Note: the PDK is modified. The flow below ran on IHP SG13G2 with a modified .lib file, in which the cells' delays, pin capacitances and power were randomly rescaled. The results are therefore not those of the original IHP SG13G2. The other PDK files (.lef, .gds, wire RC) are unchanged.

[src/rtl/rgb_led_arbiter.sv]
// rgb_led_arbiter: round-robin sharing of one active-low RGB LED between N_REQ requesters.
// An owner holds the LED for HOLD_CYCLES, then the LED is blanked for GAP_CYCLES before re-arbitration.
module rgb_led_arbiter #(
    parameter int N_REQ       = 3,
    parameter int HOLD_CYCLES = 2000000,
    parameter int GAP_CYCLES  = 200000
) (
    input  logic               clk,
    input  logic               rst_n,
    input  logic [N_REQ-1:0]   req,
    input  logic [3*N_REQ-1:0] color,
    output logic [N_REQ-1:0]   grant,
    output logic [N_REQ-1:0]   done,
    output logic               busy,
    output logic               RGB_R,
    output logic               RGB_G,
    output logic               RGB_B
);
    localparam int MAX_CYC = (HOLD_CYCLES > GAP_CYCLES) ? HOLD_CYCLES : GAP_CYCLES;
    localparam int CW      = $clog2(MAX_CYC + 1);
    localparam int LW      = $clog2(N_REQ);
    localparam logic [CW-1:0] HOLD_LAST = CW'(HOLD_CYCLES - 1);
    localparam logic [CW-1:0] GAP_LAST  = CW'((GAP_CYCLES > 0) ? GAP_CYCLES - 1 : 0);

    typedef enum logic [1:0] {IDLE, HOLD, GAP} state_e;

    state_e           state_q, state_d;
    logic [CW-1:0]    cnt_q, cnt_d;
    logic [LW-1:0]    last_q, last_d;
    logic [N_REQ-1:0] grant_q, grant_d, done_q, done_d;
    logic             busy_q, busy_d;
    logic [2:0]       rgb_q, rgb_d;
    logic             found;
    logic [LW-1:0]    win;
    logic [2:0]       col_w;

    // Search last_q+1, last_q+2, ... so the previous owner is considered last.
    always_comb begin
        found = 1'b0;
        win   = last_q;
        col_w = 3'b000;
        for (int k = 1; k <= N_REQ; k++)
            for (int i = 0; i < N_REQ; i++)
                if (!found && req[i] && i == (int'(last_q) + k) % N_REQ) begin
                    found = 1'b1;
                    win   = LW'(i);
                end
        for (int i = 0; i < N_REQ; i++)
            if (int'(win) == i) col_w = color[3*i +: 3];
    end

    always_ff @(posedge clk or negedge rst_n) begin
        if (!rst_n) begin
            state_q <= IDLE;
            cnt_q   <= '0;
            last_q  <= LW'(N_REQ - 1);
            grant_q <= '0;
            done_q  <= '0;
            busy_q  <= 1'b0;
            rgb_q   <= 3'b111;
        end else begin
            state_q <= state_d;
            cnt_q   <= cnt_d;
            last_q  <= last_d;
            grant_q <= grant_d;
            done_q  <= done_d;
            busy_q  <= busy_d;
            rgb_q   <= rgb_d;
        end
    end

    always_comb begin
        state_d = state_q;
        cnt_d   = cnt_q;
        last_d  = last_q;
        case (state_q)
            IDLE: if (found) begin
                state_d = HOLD;
                cnt_d   = '0;
                last_d  = win;
            end
            HOLD: if (cnt_q == HOLD_LAST) begin
                state_d = (GAP_CYCLES > 0) ? GAP : IDLE;
                cnt_d   = '0;
            end else cnt_d = cnt_q + CW'(1);
            GAP: if (cnt_q == GAP_LAST) begin
                state_d = IDLE;
                cnt_d   = '0;
            end else cnt_d = cnt_q + CW'(1);
            default: state_d = IDLE;
        endcase
    end

    // Colour is captured only on the IDLE->HOLD edge; rgb_q itself is the latch.
    always_comb begin
        grant_d = '0;
        for (int i = 0; i < N_REQ; i++)
            grant_d[i] = (state_d == HOLD) && ((state_q == IDLE) ? int'(win) == i : grant_q[i]);
        done_d = (state_q == HOLD && state_d != HOLD) ? grant_q : '0;
        busy_d = state_d != IDLE;
        rgb_d  = (state_d != HOLD) ? 3'b111 : (state_q == IDLE) ? ~col_w : rgb_q;
    end

    assign grant = grant_q;
    assign done  = done_q;
    assign busy  = busy_q;
    assign RGB_R = rgb_q[2];
    assign RGB_G = rgb_q[1];
    assign RGB_B = rgb_q[0];
endmodule

[config.mk]
export PLATFORM = ihp-sg13g2
export DESIGN_NAME = rgb_led_arbiter
export DESIGN_NICKNAME = d
export VERILOG_FILES = /design/src/rtl/rgb_led_arbiter.sv
export SDC_FILE = /design/constraint.sdc
export NUM_CORES = 1
export LEC_CHECK = 0
export ABC_AREA = 1
export BUFFER_PORTS_ARGS = -buffer_cell sg13g2_buf_1
export CAP_MARGIN = 20
export CORE_MARGIN = 20
export CORE_UTILIZATION = 55
export DETAILED_ROUTE_END_ITERATION = 10
export LIB_FILES = /design/modified/sg13g2_stdcell_typ_1p20V_25C.lib
export MAX_ROUTING_LAYER = Metal4
export PLACE_DENSITY = 0.81
export SETUP_SLACK_MARGIN = 0.2
export SYNTH_ARGS = -nofsm -noshare
export SYNTH_HDL_FRONTEND = slang
export SYNTH_SLANG_ARGS = --single-unit
[constraint.sdc]
create_clock -name clk -period 2.5 [get_ports clk]
set_input_delay 0.5 -clock clk [delete_from_list [all_inputs] [get_ports clk]]
set_output_delay 0.5 -clock clk [all_outputs]
set_load 0.01 [all_outputs]
[ihp-sg13g2_excerpts/config.mk]
# Some lines of ihp-sg13g2/config.mk
# The design's config.mk overrides what is set with ?=.
export DONT_USE_CELLS += \
sg13g2_lgcp_1 \
sg13g2_sighold \
sg13g2_slgcp_1 \
sg13g2_dfrbp_2
export CORE_MARGIN ?= 17.5
export PLACE_DENSITY ?= 0.65
export MIN_ROUTING_LAYER    ?= Metal2
export MAX_ROUTING_LAYER    ?= Metal5
[ihp-sg13g2_excerpts/tech.lef]
# Some lines of ihp-sg13g2/lef/sg13g2_tech.lef
LAYER Metal2
  TYPE ROUTING ;
  DIRECTION VERTICAL ;
  PITCH 0.48 ;
  WIDTH 0.20 ;
END Metal2
LAYER Metal3
  TYPE ROUTING ;
  DIRECTION HORIZONTAL ;
  PITCH 0.42 ;
  WIDTH 0.20 ;
END Metal3
LAYER Metal4
  TYPE ROUTING ;
  DIRECTION VERTICAL ;
  PITCH 0.48 ;
  WIDTH 0.20 ;
END Metal4
LAYER Metal5
  TYPE ROUTING ;
  DIRECTION HORIZONTAL ;
  PITCH 0.42 ;
  WIDTH 0.20 ;
END Metal5
# Some lines of ihp-sg13g2/lef/sg13g2_stdcell.lef
SITE CoreSite
  CLASS CORE ;
  SIZE 0.48 BY 3.78 ;
END CoreSite
[ihp-sg13g2_excerpts/setRC.tcl]
# Some lines of ihp-sg13g2/setRC.tcl
# kohm/um and pF/um, for estimates until the routed wires are extracted.
set_layer_rc -layer Metal2 -resistance 2.53519E-03 -capacitance 1.69121E-04
set_layer_rc -layer Metal3 -resistance 1.54329E-03 -capacitance 1.82832E-04
set_layer_rc -layer Metal4 -resistance 6.31424E-04 -capacitance 1.66454E-04
set_layer_rc -layer Metal5 -resistance 6.84051E-04 -capacitance 8.57431E-05
set_wire_rc -signal -resistance 2.07259E-03 -capacitance 1.73072E-04
set_wire_rc -clock -resistance 2.48603E-03 -capacitance 1.44812E-04
[ihp-sg13g2_excerpts/modified/cells.lib]
/* modified .lib: these are not the original PDK's values */
/* Excerpt of the modified library that the flow read. Cells: for some kinds of gate, the type with
   the most total area after synthesis of run 1. Some cells of the worst setup path after synthesis
   of run 1 are included. Some of that path's arcs have their delay table, with only the index
   points near the path's slews and loads. The other tables are samples, cut to their first index
   points. Everything else is left out. */
/* /design/modified/sg13g2_stdcell_typ_1p20V_25C.lib (modified) */
library (sg13g2_stdcell_typ_1p20V_25C) {
  delay_model : table_lookup;
  capacitive_load_unit (1,pf);
  leakage_power_unit : "1pW";
  time_unit : "1ns";
  voltage_unit : "1V";
  input_threshold_pct_fall : 50;
  input_threshold_pct_rise : 50;
  nom_voltage : 1.2;
  output_threshold_pct_fall : 50;
  output_threshold_pct_rise : 50;
  slew_lower_threshold_pct_fall : 20;
  slew_lower_threshold_pct_rise : 20;
  slew_upper_threshold_pct_fall : 80;
  slew_upper_threshold_pct_rise : 80;
  power_lut_template (POWER_7x7ds1) {
    variable_1 : input_transition_time;
    variable_2 : total_output_net_capacitance;
  }
  lu_table_template (TIMING_DELAY_7x7ds1) {
    variable_1 : input_net_transition;
    variable_2 : total_output_net_capacitance;
  }
  power_lut_template (passive_POWER_7x1ds1) {
    variable_1 : input_transition_time;
  }
  cell (sg13g2_a21oi_1) {
    area : 9.072;
    cell_leakage_power : 183.163;
    pin (Y) {
      direction : "output";
      function : "!((A1*A2)+B1)";
      timing () {
        related_pin : "A1";
        timing_sense : negative_unate;
        timing_type : combinational;
        cell_fall (TIMING_DELAY_7x7ds1) {
          index_1 ("0.0186, 0.0966");
          index_2 ("0.001, 0.0234, 0.039");
          values ( \
            "0.0240872, 0.081909, 0.120965", \
            "0.0418659, 0.107535, 0.146944" \
          );
        }
      }
      internal_power () {
        related_pin : "B1";
        rise_power (POWER_7x7ds1) {
          index_1 ("0.0186, 0.0966");
          index_2 ("0.001, 0.0234, 0.039");
          values ( \
            "0.00277802, 0.0033323, 0.00328117", \
            "0.00270439, 0.00302401, 0.00308351" \
          );
        }
      }
    }
    pin (A1) {
      direction : "input";
      capacitance : 0.00204947;
    }
    pin (A2) {
      direction : "input";
      capacitance : 0.00207365;
    }
    pin (B1) {
      direction : "input";
      capacitance : 0.00195724;
    }
  }
  cell (sg13g2_and2_1) {
    area : 9.072;
    cell_leakage_power : 123.849;
    pin (X) {
      direction : "output";
      function : "(A*B)";
      timing () {
        related_pin : "B";
        timing_sense : positive_unate;
        timing_type : combinational;
        cell_rise (TIMING_DELAY_7x7ds1) {
          index_1 ("0.0186, 0.0966, 0.174");
          index_2 ("0.001, 0.0234, 0.039");
          values ( \
            "0.0510224, 0.100589, 0.131974", \
            "0.073283, 0.123418, 0.154843", \
            "0.0884592, 0.139457, 0.170923" \
          );
        }
      }
    }
    pin (A) {
      direction : "input";
      capacitance : 0.00231373;
    }
    pin (B) {
      direction : "input";
      capacitance : 0.00230787;
    }
  }
  cell (sg13g2_buf_1) {
    area : 7.2576;
    cell_leakage_power : 179.817;
    pin (X) {
      direction : "output";
      function : "A";
      timing () {
        related_pin : "A";
        timing_sense : positive_unate;
        timing_type : combinational;
        cell_rise (TIMING_DELAY_7x7ds1) {
          index_1 ("0.0186, 0.0966, 0.174");
          index_2 ("0.001, 0.0234, 0.039");
          values ( \
            "0.0367787, 0.0853331, 0.117579", \
            "0.061401, 0.110429, 0.142727", \
            "0.0768031, 0.126376, 0.158614" \
          );
        }
      }
    }
    pin (A) {
      direction : "input";
      capacitance : 0.00156174;
    }
  }
  cell (sg13g2_dfrbpq_1) {
    area : 48.9888;
    cell_leakage_power : 842.351;
    pin (Q) {
      direction : "output";
      function : "IQ";
      timing () {
        related_pin : "CLK";
        timing_sense : non_unate;
        timing_type : rising_edge;
        cell_rise (TIMING_DELAY_7x7ds1) {
          index_1 ("0.0186, 0.0966");
          index_2 ("0.001, 0.0234, 0.039");
          values ( \
            "0.148496, 0.210478, 0.251628", \
            "0.184189, 0.246717, 0.287977" \
          );
        }
      }
    }
    pin (CLK) {
      direction : "input";
      capacitance : 0.00199417;
      internal_power () {
        rise_power (passive_POWER_7x1ds1) {
          index_1 ("0.0186, 0.0966, 0.174");
          values ( \
            "0.0129248, 0.0124728, 0.0125037" \
          );
        }
      }
    }
    pin (D) {
      direction : "input";
      capacitance : 0.00102213;
    }
    pin (RESET_B) {
      direction : "input";
      capacitance : 0.0036624;
    }
    ff (IQ,IQN) {
      clear : "RESET_B'";
      clocked_on : "CLK";
      next_state : "D";
    }
  }
  cell (sg13g2_inv_1) {
    area : 5.4432;
    cell_leakage_power : 69.9336;
    pin (Y) {
      direction : "output";
      function : "!(A)";
      timing () {
        related_pin : "A";
        timing_sense : negative_unate;
        timing_type : combinational;
        cell_fall (TIMING_DELAY_7x7ds1) {
          index_1 ("0.0186, 0.0966");
          index_2 ("0.001, 0.0234");
          values ( \
            "0.0174977, 0.0634904", \
            "0.0349221, 0.103708" \
          );
        }
      }
      internal_power () {
        related_pin : "A";
        rise_power (POWER_7x7ds1) {
          index_1 ("0.0186, 0.0966");
          index_2 ("0.001, 0.0234, 0.039");
          values ( \
            "0.00224719, 0.00288974, 0.00288091", \
            "0.00224652, 0.00253206, 0.00264551" \
          );
        }
      }
    }
    pin (A) {
      direction : "input";
      capacitance : 0.00209324;
    }
  }
  cell (sg13g2_nand2_1) {
    area : 7.2576;
    cell_leakage_power : 69.0588;
    pin (Y) {
      direction : "output";
      function : "!(A*B)";
      timing () {
        related_pin : "A";
        timing_sense : negative_unate;
        timing_type : combinational;
        cell_rise (TIMING_DELAY_7x7ds1) {
          index_1 ("0.0186, 0.0966");
          index_2 ("0.001, 0.0234");
          values ( \
            "0.0229452, 0.0877289", \
            "0.0441427, 0.130808" \
          );
        }
      }
    }
    pin (A) {
      direction : "input";
      capacitance : 0.0024819;
    }
    pin (B) {
      direction : "input";
      capacitance : 0.00256118;
    }
  }
  cell (sg13g2_nor2_1) {
    area : 7.2576;
    cell_leakage_power : 118.581;
    pin (Y) {
      direction : "output";
      function : "!(A+B)";
      timing () {
        related_pin : "B";
        timing_sense : negative_unate;
        timing_type : combinational;
        cell_rise (TIMING_DELAY_7x7ds1) {
          index_1 ("0.0186, 0.0966");
          index_2 ("0.001, 0.0234");
          values ( \
            "0.0354437, 0.167884", \
            "0.0583183, 0.203188" \
          );
        }
      }
    }
    pin (A) {
      direction : "input";
      capacitance : 0.00215888;
    }
    pin (B) {
      direction : "input";
      capacitance : 0.00207253;
    }
  }
  cell (sg13g2_o21ai_1) {
    area : 9.072;
    cell_leakage_power : 207.69;
    pin (Y) {
      direction : "output";
      function : "!((A1+A2)*B1)";
      timing () {
        related_pin : "A1";
        timing_sense : negative_unate;
        timing_type : combinational;
        cell_rise (TIMING_DELAY_7x7ds1) {
          index_1 ("0.0186, 0.0966");
          index_2 ("0.001, 0.0234");
          values ( \
            "0.043447, 0.145358", \
            "0.0619764, 0.166421" \
          );
        }
      }
    }
    pin (A1) {
      direction : "input";
      capacitance : 0.00350641;
    }
    pin (A2) {
      direction : "input";
      capacitance : 0.00347422;
    }
    pin (B1) {
      direction : "input";
      capacitance : 0.00333802;
    }
  }
  cell (sg13g2_or4_1) {
    area : 14.5152;
    cell_leakage_power : 148.931;
    pin (X) {
      direction : "output";
      function : "(A+B+C+D)";
      timing () {
        related_pin : "C";
        timing_sense : positive_unate;
        timing_type : combinational;
        cell_fall (TIMING_DELAY_7x7ds1) {
          index_1 ("0.0186, 0.0966");
          index_2 ("0.001, 0.0234, 0.039");
          values ( \
            "0.10473, 0.159313, 0.185643", \
            "0.120875, 0.17586, 0.202084" \
          );
        }
      }
    }
    pin (A) {
      direction : "input";
      capacitance : 0.00225143;
    }
    pin (B) {
      direction : "input";
      capacitance : 0.00217252;
    }
    pin (C) {
      direction : "input";
      capacitance : 0.00214402;
    }
    pin (D) {
      direction : "input";
      capacitance : 0.00207259;
    }
  }
  cell (sg13g2_xnor2_1) {
    area : 14.5152;
    cell_leakage_power : 284.36;
    pin (Y) {
      direction : "output";
      function : "!(A^B)";
      timing () {
        related_pin : "A";
        timing_sense : non_unate;
        timing_type : combinational;
        cell_rise (TIMING_DELAY_7x7ds1) {
          index_1 ("0.0186, 0.0966");
          index_2 ("0.001, 0.0234, 0.039");
          values ( \
            "0.0446048, 0.15286, 0.226605", \
            "0.067189, 0.179238, 0.253281" \
          );
        }
      }
    }
    pin (A) {
      direction : "input";
      capacitance : 0.00393525;
    }
    pin (B) {
      direction : "input";
      capacitance : 0.00356182;
    }
  }
}
Results with the modified .lib:
# --- Word level (Yosys, flattened, before mapping) ---
# Cells that the tools add are included.
classes:
  add_sub_neg: 4
  div_mod_pow: 3
  eq_ne: 15
  n_mux: 35
  bitwise: 1
  n_reduce_logical: 39
op_table:
  columns: ["cell", "n"]
  rows:
  - ["$eq 2x32->1 const A", 3]
  - ["$eq 3x32->1 const A", 3]
  - ["$logic_not 32->1", 3]
  - ["$mod 32x3->32 const B", 3]
  - ["$mux 21", 3]
  - ["$pmux 21 s3", 1]
  - ["$mux 2", 12]
  - ["$add 21x1->21 const B", 1]
  - ["$eq 21x18->1 const B", 1]
  - ["$eq 21x21->1 const B", 1]
  - ["$logic_and 1x1->1", 21]
  - ["$mux 3", 6]
  - ["$mux 1", 12]
  - ["$logic_not 1->1", 8]
  - ["$add 2x2->3 const B", 2]
  - ["$eq 2x2->1 const B", 3]
  - ["$pmux 2 s3", 1]
  - ["$eq 2x1->1 const B", 2]
  - ["$logic_not 2->1", 2]
  - ["$reduce_and 2->1", 2]
  - ["$reduce_bool 2->1", 2]
  - ["$add 2x1->3 const B", 1]
  - ["$not 3->3", 1]
  - ["$reduce_bool 3->1", 1]
  - ["2 further kinds", 2]
word_totals:
  reg_bits: 35
  inputBits: 14
  output_inout_bits: 10
  wordCells: 104

# --- Longest topological paths before layout ---
# Gate-level depths: netlist of run 1.
depth:
  word_depth: 44
  depth_mapped: 14
  depth_no_buf: 14

# --- Worst setup path after synthesis of run 1 ---
# OpenSTA, ideal clock, no wires.
synth_path:
  kind: "input -> register"
  from: "in req[1]"
  to: "reg cnt_q[20]"
  setup_ps: 108
  arrival_time_ps: 1099
  t_required_ps: 2392
  setup_slack_ps: 1293
  stages: 10
  path_buffers: 0
  path_cell_list: "inv_1 > a21oi_1 > nor2_1 > nor2_1 > inv_1 > or4_1 > nor2_1 > a21oi_1 > inv_1 > and2_1"
synth_between:
  elab_chain_cells: 33
synth_lines:
  columns: ["item", "line_no", "source"]
  rows:
  - ["start: declaration", "10", "input logic [N_REQ-1:0] req,"]
  - ["$logic_and 1x1->1 (2 in a row)", "44", "if (!found && req[i] && i == (int'(last_q) + k) % N_REQ) begin"]
  - ["$mux 1", "44", null]
  - ["$logic_not 1->1", "44", null]
  - ["$logic_and 1x1->1 (2 in a row)", "44", null]
  - ["$mux 1", "44", null]
  - ["$logic_not 1->1", "44", null]
  - ["$logic_and 1x1->1 (2 in a row)", "44", null]
  - ["$mux 1", "44", null]
  - ["[12 not listed]", null, null]
  - ["$logic_not 1->1", "44", null]
  - ["$logic_and 1x1->1 (2 in a row)", "44", null]
  - ["$mux 1 (*)", "44", null]
  - ["$logic_not 1->1", "44", null]
  - ["$logic_and 1x1->1 (2 in a row)", "44", null]
  - ["$mux 1 (*)", "44", null]
  - ["$ne 2x2->1 (no source line) (*)", null, null]
  - ["$reduce_and 2->1 (no source line) (*)", null, null]
  - ["end signal: assignment", "63", "cnt_q <= cnt_d;"]
  - ["end: declaration", "28", "logic [CW-1:0] cnt_q, cnt_d;"]
# Mark *: on every way between the ends. The rest lies on a longest branch, timed or not.
# A chain may end at the register's enable or synchronous reset.

# --- Final worst setup path of run 1 ---
layout_path:
  from: "reg state_q[0]"
  to: "reg cnt_q[7]"
layout_between:
  elab_chain_cells: 3
  elab_cells_between_ends: 7
  classes_between: "3 x eq/ne; 1 x mux; 3 x reduce/logical"
layout_lines:
  columns: ["item", "line_no", "source"]
  rows:
  - ["start: declaration", "27", "state_e state_q, state_d;"]
  - ["start signal: assignment", "62", "state_q <= state_d;"]
  - ["$eq 2x1->1 (tied with other cells)", "76", "case (state_q)"]
  - ["$reduce_bool 3->1 (no source line) / $ne 2x2->1 (equally long branches)", null, null]
  - ["$reduce_and 2->1 (no source line)", null, null]
# Parallel ways exist; a longest one is shown, timed or not.

# --- Cells and area after synthesis of run 1, for the excerpt's cell types ---
synth_cells_by_type:
  columns: ["cell", "n", "area_um2"]
  rows:
  - ["dfrbpq_1", 35, 1714.6]
  - ["inv_1", 49, 266.7]
  - ["a21oi_1", 25, 226.8]
  - ["nor2_1", 26, 188.7]
  - ["o21ai_1", 15, 136.1]
  - ["nand2_1", 18, 130.6]
  - ["or4_1", 2, 29.0]
  - ["and2_1", 3, 27.2]
  - ["xnor2_1", 1, 14.5]
  - ["buf_1", 1, 7.3]
  - ["types not in the excerpt (16)", 59, 629.5]
  - ["total", 234, 3371.0]

# --- Worst setup path after synthesis of run 1, arc by arc ---
# OpenSTA, ideal clock, no wires.
synth_path_start:
  kind: "input -> register"
  port_arrival_ns: 0.5000
synth_arcs:
  columns: ["cell", "pins", "edge_in_out", "input_transition_ns", "load_pF", "cell_delay_ns", "t_out_ns"]
  rows:
  - ["inv_1", "A -> Y", "rise -> fall", 0.0000, 0.0040, 0.0188, 0.5188]
  - ["a21oi_1", "A2 -> Y", "fall -> rise", 0.0136, 0.0164, 0.0874, 0.6062]
  - ["nor2_1", "A -> Y", "rise -> fall", 0.0983, 0.0078, 0.0737, 0.6799]
  - ["nor2_1", "B -> Y", "fall -> rise", 0.0495, 0.0048, 0.0678, 0.7477]
  - ["inv_1", "A -> Y", "rise -> fall", 0.0635, 0.0021, 0.0304, 0.7781]
  - ["or4_1", "C -> X", "fall -> fall", 0.0194, 0.0081, 0.1222, 0.9003]
  - ["nor2_1", "B -> Y", "fall -> rise", 0.0368, 0.0078, 0.0819, 0.9822]
  - ["a21oi_1", "A1 -> Y", "rise -> fall", 0.0849, 0.0021, 0.0422, 1.0244]
  - ["inv_1", "A -> Y", "fall -> rise", 0.0274, 0.0024, 0.0236, 1.0480]
  - ["and2_1", "B -> X", "rise -> rise", 0.0174, 0.0010, 0.0507, 1.0987]
synth_capture:
  arrival_time_ns: 1.0987
  t_required_ns: 2.3921
  setup_slack_ns: 1.2934

Results with the modified .lib:
==> results of run 1 <==
[worst register-to-register path, stage by stage (launching register included)]
cell and delay (ns):
dfrbpq_1 0.17, inv_1 0.04, nand2_1 0.04, inv_1 0.04, nor2_1 0.15, inv_1 0.16
nor2_1 0.26, buf_1 0.14, inv_1 0.08, nand2_2 0.06, inv_2 0.04, nor3_1 0.10
[cells by family after synthesis]
group	after synthesis	synth area share
DFF	35	0.509
and+or+nand+nor	97	0.256
buffers and inverters	51	0.0834
AOI/OAI and AO/OA	49	0.143
xor gates and xnor gates	2	0.00861
[registers in the layout (all words and copies together), names as in the netlist]
signal,flops
cnt_q,21
done,3
grant,3
rgb_q,3
last_q,2
state_q,2
busy,1
[how the worst max path moves through the flow]
| stage | end | slack, ns | cells past startpoint |
|---|---|---|---|
| detailed placement | cnt_q[20]$_DFFE_PN0P_ | 1.01 | 10 |
| global placement | cnt_q[7]$_DFFE_PN0P_ | 1.07 | 9 |
| global route | cnt_q[10]$_DFFE_PN0P_ | 0.97 | 9 |
| finish | cnt_q[7]$_DFFE_PN0P_ | 1.09 | 11 |
| floorplan | cnt_q[20]$_DFFE_PN0P_ | 1.29 | 10 |
| CTS | cnt_q[7]$_DFFE_PN0P_ | 1.10 | 11 |
[per-stage QoR]
stage | hold WS, ns | worst slack [ns]
2_1_floorplan | 0.217 | 1.29
4_1_cts | 0.237 | 1.10
5_1_grt | 0.265 | 0.974
3_5_place_dp | 0.229 | 1.01
6_report | 0.238 | 1.09
3_3_place_gp | 0.226 | 1.07
[per-layer routing]
metal | vias to the layer above | track usage
Metal4 | 0 | 0
Metal3 | 51 | 0.0914
Metal1 | 880 | -
Metal2 | 696 | 0.155
Metal5 | - | -
[cell type report]
class                   instances  area [µm²]  area share
clock buffers                   9         131      0.0350
flip-flops and latches         35        1710       0.459
repair buffers                 29         210      0.0564
clock inverters                 5        27.2     0.00729
inverters                      50         274      0.0734
multi-input cells             148        1380       0.368
[power by group through the flow]
stage                     clock network (µW)  logic (µW)  registers (µW)
after global routing                     295        57.4             876
after detailed placement                   0        49.7             882
after floorplan                            0        31.7             880
after global placement                     0        49.0             882
final                                    269        50.4             876
after CTS                                274        50.1             875
[synthesized netlist by cell type (all sizes together)]
| cell type | number | area, µm² |
|---|---|---|
| nor2b | 7 | 63.5 |
| a22oi | 3 | 32.5 |
| nor2 | 31 | 243 |
| dfrbpq | 35 | 1710 |
| nor3 | 13 | 125 |
| xnor2 | 1 | 14.5 |
| inv | 50 | 274 |
| and2 | 3 | 27.2 |
| nand2b | 2 | 18.1 |
| nand2 | 22 | 174 |
| nor4 | 5 | 65.3 |
| xor2 | 1 | 14.5 |
| nand4 | 3 | 32.7 |
| a221oi | 5 | 72.6 |
| or4 | 2 | 29.0 |
| a21oi | 26 | 241 |
| buf | 1 | 7.26 |
| and3 | 1 | 12.7 |
| o21ai | 15 | 136 |
| nand3 | 8 | 72.6 |
==> summary.md, run 1 <==
| Metric | Value |
|---|---|
| CP max FO | 8 |
| Remaining Overflow, GRT | 0 |
| Routed WL | about 5.5 mm |
| Logic pwr share | 0.042 |
| Drt pass-1 iters | 4 |
| Cts hold-fix bufs | 0 |
| I/O pin cnt | 24 |
| Worst r2r dst | cnt_q[7]$_DFFE_PN0P_ |
| # clock sinks | 35 |
| PD cells | 320 mW/mm² |
| Switching fraction of total power | 0.115 |
| Vias in the first global route | 1606 |
| GPL Wtd Cong | 0.657 |
| Dpl cells | 262 |
| Post-Synthesis Net Count | roughly 250 |
| Die height | 118 µm |
| Crit path kind | reg2reg |
| Worst reg2reg path depth | 11 |
| Antenna Diode Count | 0 |
| Cts repair resizes | 0 |
| Fin crit share | 0.564 |
| DR DRC count | 0 |
| Pin count of the biggest net entering global routing | 9 |
| Layout Skew | 0.00422 ns |
| Reg clk slew, reported paths | 0.03 ns |
| First-pass GRT wire length | slightly above 9 mm |
| Metal3 wire len | between 2 and 2.5 mm |
| Filler cells | roughly 320 |
| Max Freq | 709 MHz |
| DR top layer | Metal4 |
| VDD IR-drop max | slightly above 7 mV |
| Power share of the clock group | 0.225 |
| Slowest Stage Delay on Critical Path | around 0.26 ns |
| Critical path required time | roughly 2.5 ns |
| Crit-path leading delay family | simple AND/OR/NAND/NOR gates |
| Clk root buf | buf_4 |
| WHS Endpoint | cnt_q[5]$_DFFE_PN0P_ |
| Max-fanout violation count | 0 |
| Utilization after layout | 0.635 |
| Row cnt | 20 |
| Cell area after placement | about 0.0036 mm² |
| Metal4 wire length | between 200 and 250 µm |
| Die X | 118 µm |
| Net switching power | around 140 µW |
| CP Cell Sequence | inv_1 > nand2_1 > inv_1 > nor2_1 > inv_1 > nor2_1 > buf_1 > inv_1 > nand2_2 > inv_2 > nor3_1 |
| Initial antenna violation count | 0 |
| Number of synthesized register bits | 35 |
| Final Max Tran Viols | 0 |
| Post-DR vias/cell | between 5 and 6 |
| Setup bufs post-CTS | 0 |
| Per-cell routed wire length | between 15 and 20 µm |
| First DRT Iteration DRCs | a little over 60 |
| Post-Layout Cell Count | around 280 |
| CTS tree | done |
| Critical path launch point | state_q[0]$_DFF_PN0_ |
| Unrepaired setup endpoints after global routing | no |
| Final min period | around 1.4 ns |
| GRT Resource Usage Total | 0.0830 |
| Placed wire-length estimate | ~4.3 mm |
| Most frequent cells in the layout | 54 x inv_1, 35 x dfrbpq_1, 29 x buf_1 |
| Die ar. | 0.0140 mm² |
| CP Launch Type | flip-flop |
| Register area share after synthesis | 0.509 |
| Final hold violation count | 0 |
| Via count | about 1600 |
| Later-pin clock latency in the skew report | approximately 0.15 ns |
| H-tree levels | 3 |
| Slowest cell on crit path | nor2_1 |
| Most common cell after layout, fill and taps aside | inv_1 |
| Share of layout cells above drive strength 1 | 0.0797 |
| Sum of buffers and inverters on the critical path | 6 |
| Area Growth Syn to Fin | 10.7% |
| Final Power | about 1200 µW |
| Status | finished, final reports clean |
| Wl on Metal2 | 2.81 mm |
| Post-synth cell types | 26 |
| Critical path arrival | around 1.4 ns |
| Buffers on Ports | 23 |
| Final ANT Viol Nets | 0 |
| YS warnings | 1 |
| CTS Buf Count | 9 |
| Max-slew headroom | 0.885 |
| Setup TNS Final | 0 ns |
| Initial Util | 0.573 |
| Min-Delay Path Class | reg2reg |
| Synth Cell Area | about 0.0034 mm² |
| Leakage | just under 0.2 µW |
| Cell-internal power | 1060 µW |
| Post-route cell area | around 0.0037 mm² |
| Reg-to-reg setup timing slack | between 1 and 1.5 ns |
| CP dominant cell by count | inv_1 |
| Core Region | about 0.0059 mm² |
| Max-cap violation count | 0 |
| Mapped Cells | about 230 |
| Nets@finish | 287 |
| Syn Area/Cell | between 10 and 15 µm² |
| Hold path start | cnt_q[5]$_DFFE_PN0P_ |
| R2R Path Start | state_q[0]$_DFF_PN0_ |
| Hold depth | 1 |
| Worst Tran Pin Value | 0.289 ns |
| Well Taps | 0 |
| Critical Path End Type | flip-flop |
| Bufs on Longest Clock Path | 2 |
| Seq pwr share | 0.733 |
| Final setup viols | 0 |
(Power assumes the default switching activity.)
==> run 2, diff against run 1 <==
==> constraint.sdc (replaced) <==
create_clock -name clk -period 1.4 [get_ports clk]
set_input_delay 0.28 -clock clk [delete_from_list [all_inputs] [get_ports clk]]
set_output_delay 0.28 -clock clk [all_outputs]
set_load 0.01 [all_outputs]
Results with the modified .lib:
==> summary.md, run 2 (synthesis gave the netlist of run 1 again) <==
| Metric | Value |
|---|---|
| Final setup viols | 0 (unchanged) |
| Pin count of the biggest net entering global routing | 9 (unchanged) |
| Initial Util | 0.573 (unchanged) |
| Crit-path leading delay family | simple AND/OR/NAND/NOR gates |
| Final ANT Viol Nets | 0 (unchanged) |
| Buffers on Ports | 23 (unchanged) |
| Nets@finish | 309 (+7.7%) |
| First DRT Iteration DRCs | 139 (+130%) |
| Initial antenna violation count | 0 (unchanged) |
| # clock sinks | 35 (unchanged) |
| Final min period | 1.21 ns (-0.203 ns) |
| Routed WL | 5.93 mm (+7.9%) |
| CTS Buf Count | 9 (unchanged) |
| Max Freq | 828 MHz (+17%) |
| Per-cell routed wire length | 19.9 µm (-0.10%) |
| Leakage | 0.187 µW (-5.1%) |
| Critical Path End Type | flip-flop |
| CTS tree | done |
| Layout Skew | 0.00527 ns (+0.00105 ns) |
| CP Launch Type | flip-flop |
| Reg clk slew, reported paths | 0.03 ns (about the same) |
| First-pass GRT wire length | 9.14 mm (-2.1%) |
| Cts hold-fix bufs | 0 (unchanged) |
| Antenna Diode Count | 0 (unchanged) |
| Final Max Tran Viols | 0 (unchanged) |
| Placed wire-length estimate | 4.35 mm (+1.9%) |
| Max-cap violation count | 0 (unchanged) |
| Slowest cell on crit path | nor3_1 |
| Utilization after layout | 0.672 (+0.0367) |
| Most common cell after layout, fill and taps aside | inv_1 |
| Wl on Metal2 | 3.17 mm (+13%) |
| Row cnt | 20 (unchanged) |
| Slowest Stage Delay on Critical Path | 0.26 ns (about the same) |
| Die X | 118 µm (unchanged) |
| Clk root buf | buf_4 |
| Critical path required time | 1.44 ns (-1.07 ns) |
| PD cells | 541 mW/mm² (+69%) |
| Drt pass-1 iters | 4 (unchanged) |
| GPL Wtd Cong | 0.660 (+0.49%) |
| Max-fanout violation count | 0 (unchanged) |
| CP max FO | 6 (-2) |
| Remaining Overflow, GRT | 0 (unchanged) |
| Metal4 wire length | 237 µm (+1.7%) |
| H-tree levels | 3 (unchanged) |
| I/O pin cnt | 24 (unchanged) |
| DR DRC count | 0 (unchanged) |
| Vias in the first global route | 1616 (+0.62%) |
| Share of layout cells above drive strength 1 | 0.114 (+0.0344) |
| Largest Register | cnt_q |
| Final hold violation count | 0 (unchanged) |
| Die height | 118 µm (unchanged) |
| Setup TNS Final | 0 ns (unchanged) |
| Well Taps | 0 (unchanged) |
| Metal3 wire len | 2.53 mm (+2.8%) |
| Post-DR vias/cell | 5.85 (-0.78%) |
| Unrepaired setup endpoints after global routing | yes |
| VDD IR-drop max | 10.1 mV (+41%) |
| Most frequent cells in the layout | 54 x inv_1, 50 x buf_1, 33 x dfrbpq_1 |
| Status | finished, final reports clean |
| Max-slew headroom | 0.882 (-0.00297) |
| Fin crit share | 0.863 (+0.298) |
| Critical path arrival | 1.25 ns (-0.17 ns) |
| Sum of buffers and inverters on the critical path | 1 (-5) |
| Bufs on Longest Clock Path | 2 (unchanged) |
| Worst Tran Pin Value | 0.297 ns (+0.00744 ns) |
| CP Cell Sequence | nor4_1 > nand4_1 > nor4_1 > a21oi_1 > nor3_1 > a21oi_1 > o21ai_1 > inv_1 |
| Max reg flops | 21 (unchanged) |
| Via count | 1743 (+7.1%) |
| Later-pin clock latency in the skew report | 0.15 ns (about the same) |
| Die ar. | 0.0140 mm² (unchanged) |
| Crit path kind | reg2reg |
| Min-Delay Path Class | reg2reg |
| GRT Resource Usage Total | 0.0815 (-0.00154) |
| Area Growth Syn to Fin | 17.1% |
| Core Region | 0.00588 mm² (unchanged) |
-- run 2: metrics by stage --
step	setup slack, ns	area [µm²]	hold WS, ns	std cells	power [µW]
detailed placement	0.0626	3610	0.237	267	1670
CTS	0.201	3800	0.246	284	2140
global route	0.137	3950	0.255	298	2200
global placement	0.0888	3610	0.225	267	1660
finish	0.192	3950	0.243	298	2140
floorplan	0.308	3370	0.217	234	1630
-- run 2: layer usage --
| layer | share of wire | GRT usage | vias up |
|---|---|---|---|
| Metal1 | - | - | 919 |
| Metal2 | 0.53 | 0.152 | 766 |
| Metal3 | 0.43 | 0.0896 | 58 |
| Metal4 | 0.040 | 0 | 0 |
| Metal5 | 0 | - | - |
-- run 2: repair_timing --
action | in CTS | in global routing
setup endpoints to repair | 7 | 19
setup buffers | 3 | 14
pin swaps | 3 | 12
gates resized for setup | 2 | 11
-- run 2: power breakdown --
group / switching, µW / total, µW / internal [µW]
clock network: 191 / 479 / 289
registers: 8.60 / 1560 / 1560
logic: 47.7 / 93.2 / 45.5
-- run 2: final timing paths --
kind                       depth (start not counted)  slack, ns                   from               endpoint
setup / recovery                                   8       0.19  cnt_q[14]$_DFFE_PN0P_   cnt_q[8]$_DFFE_PN0P_
hold / removal                                     2       0.24  cnt_q[13]$_DFFE_PN0P_  cnt_q[13]$_DFFE_PN0P_
setup reg to reg                                   8       0.19  cnt_q[14]$_DFFE_PN0P_   cnt_q[8]$_DFFE_PN0P_
hold reg to reg                                    2       0.24  cnt_q[13]$_DFFE_PN0P_  cnt_q[13]$_DFFE_PN0P_
max in group asynchronous                          3       0.75                  rst_n  cnt_q[10]$_DFFE_PN0P_
min in group asynchronous                          1       0.36                  rst_n      done[1]$_DFF_PN0_
-- run 2: area by class of cell --
cell class                      instances  area, µm²
Sequential cell                        35       1720
Multi-Input combinational cell        148       1420
Inverter                               50        278
Fill cell                             296       1930
Timing Repair Buffer                   51        372
Clock inverter                          5       27.2
Clock buffer                            9        131
-- run 2: worst reg2reg max path: cells and delay by family, from the launching register on --
family | cells | stage delay (ns)
AO/OA/AOI/OAI | 3 | 0.18
flip-flops | 1 | 0.21
AND/OR/NAND/NOR | 4 | 0.68
buffers and inverters | 1 | 0.03
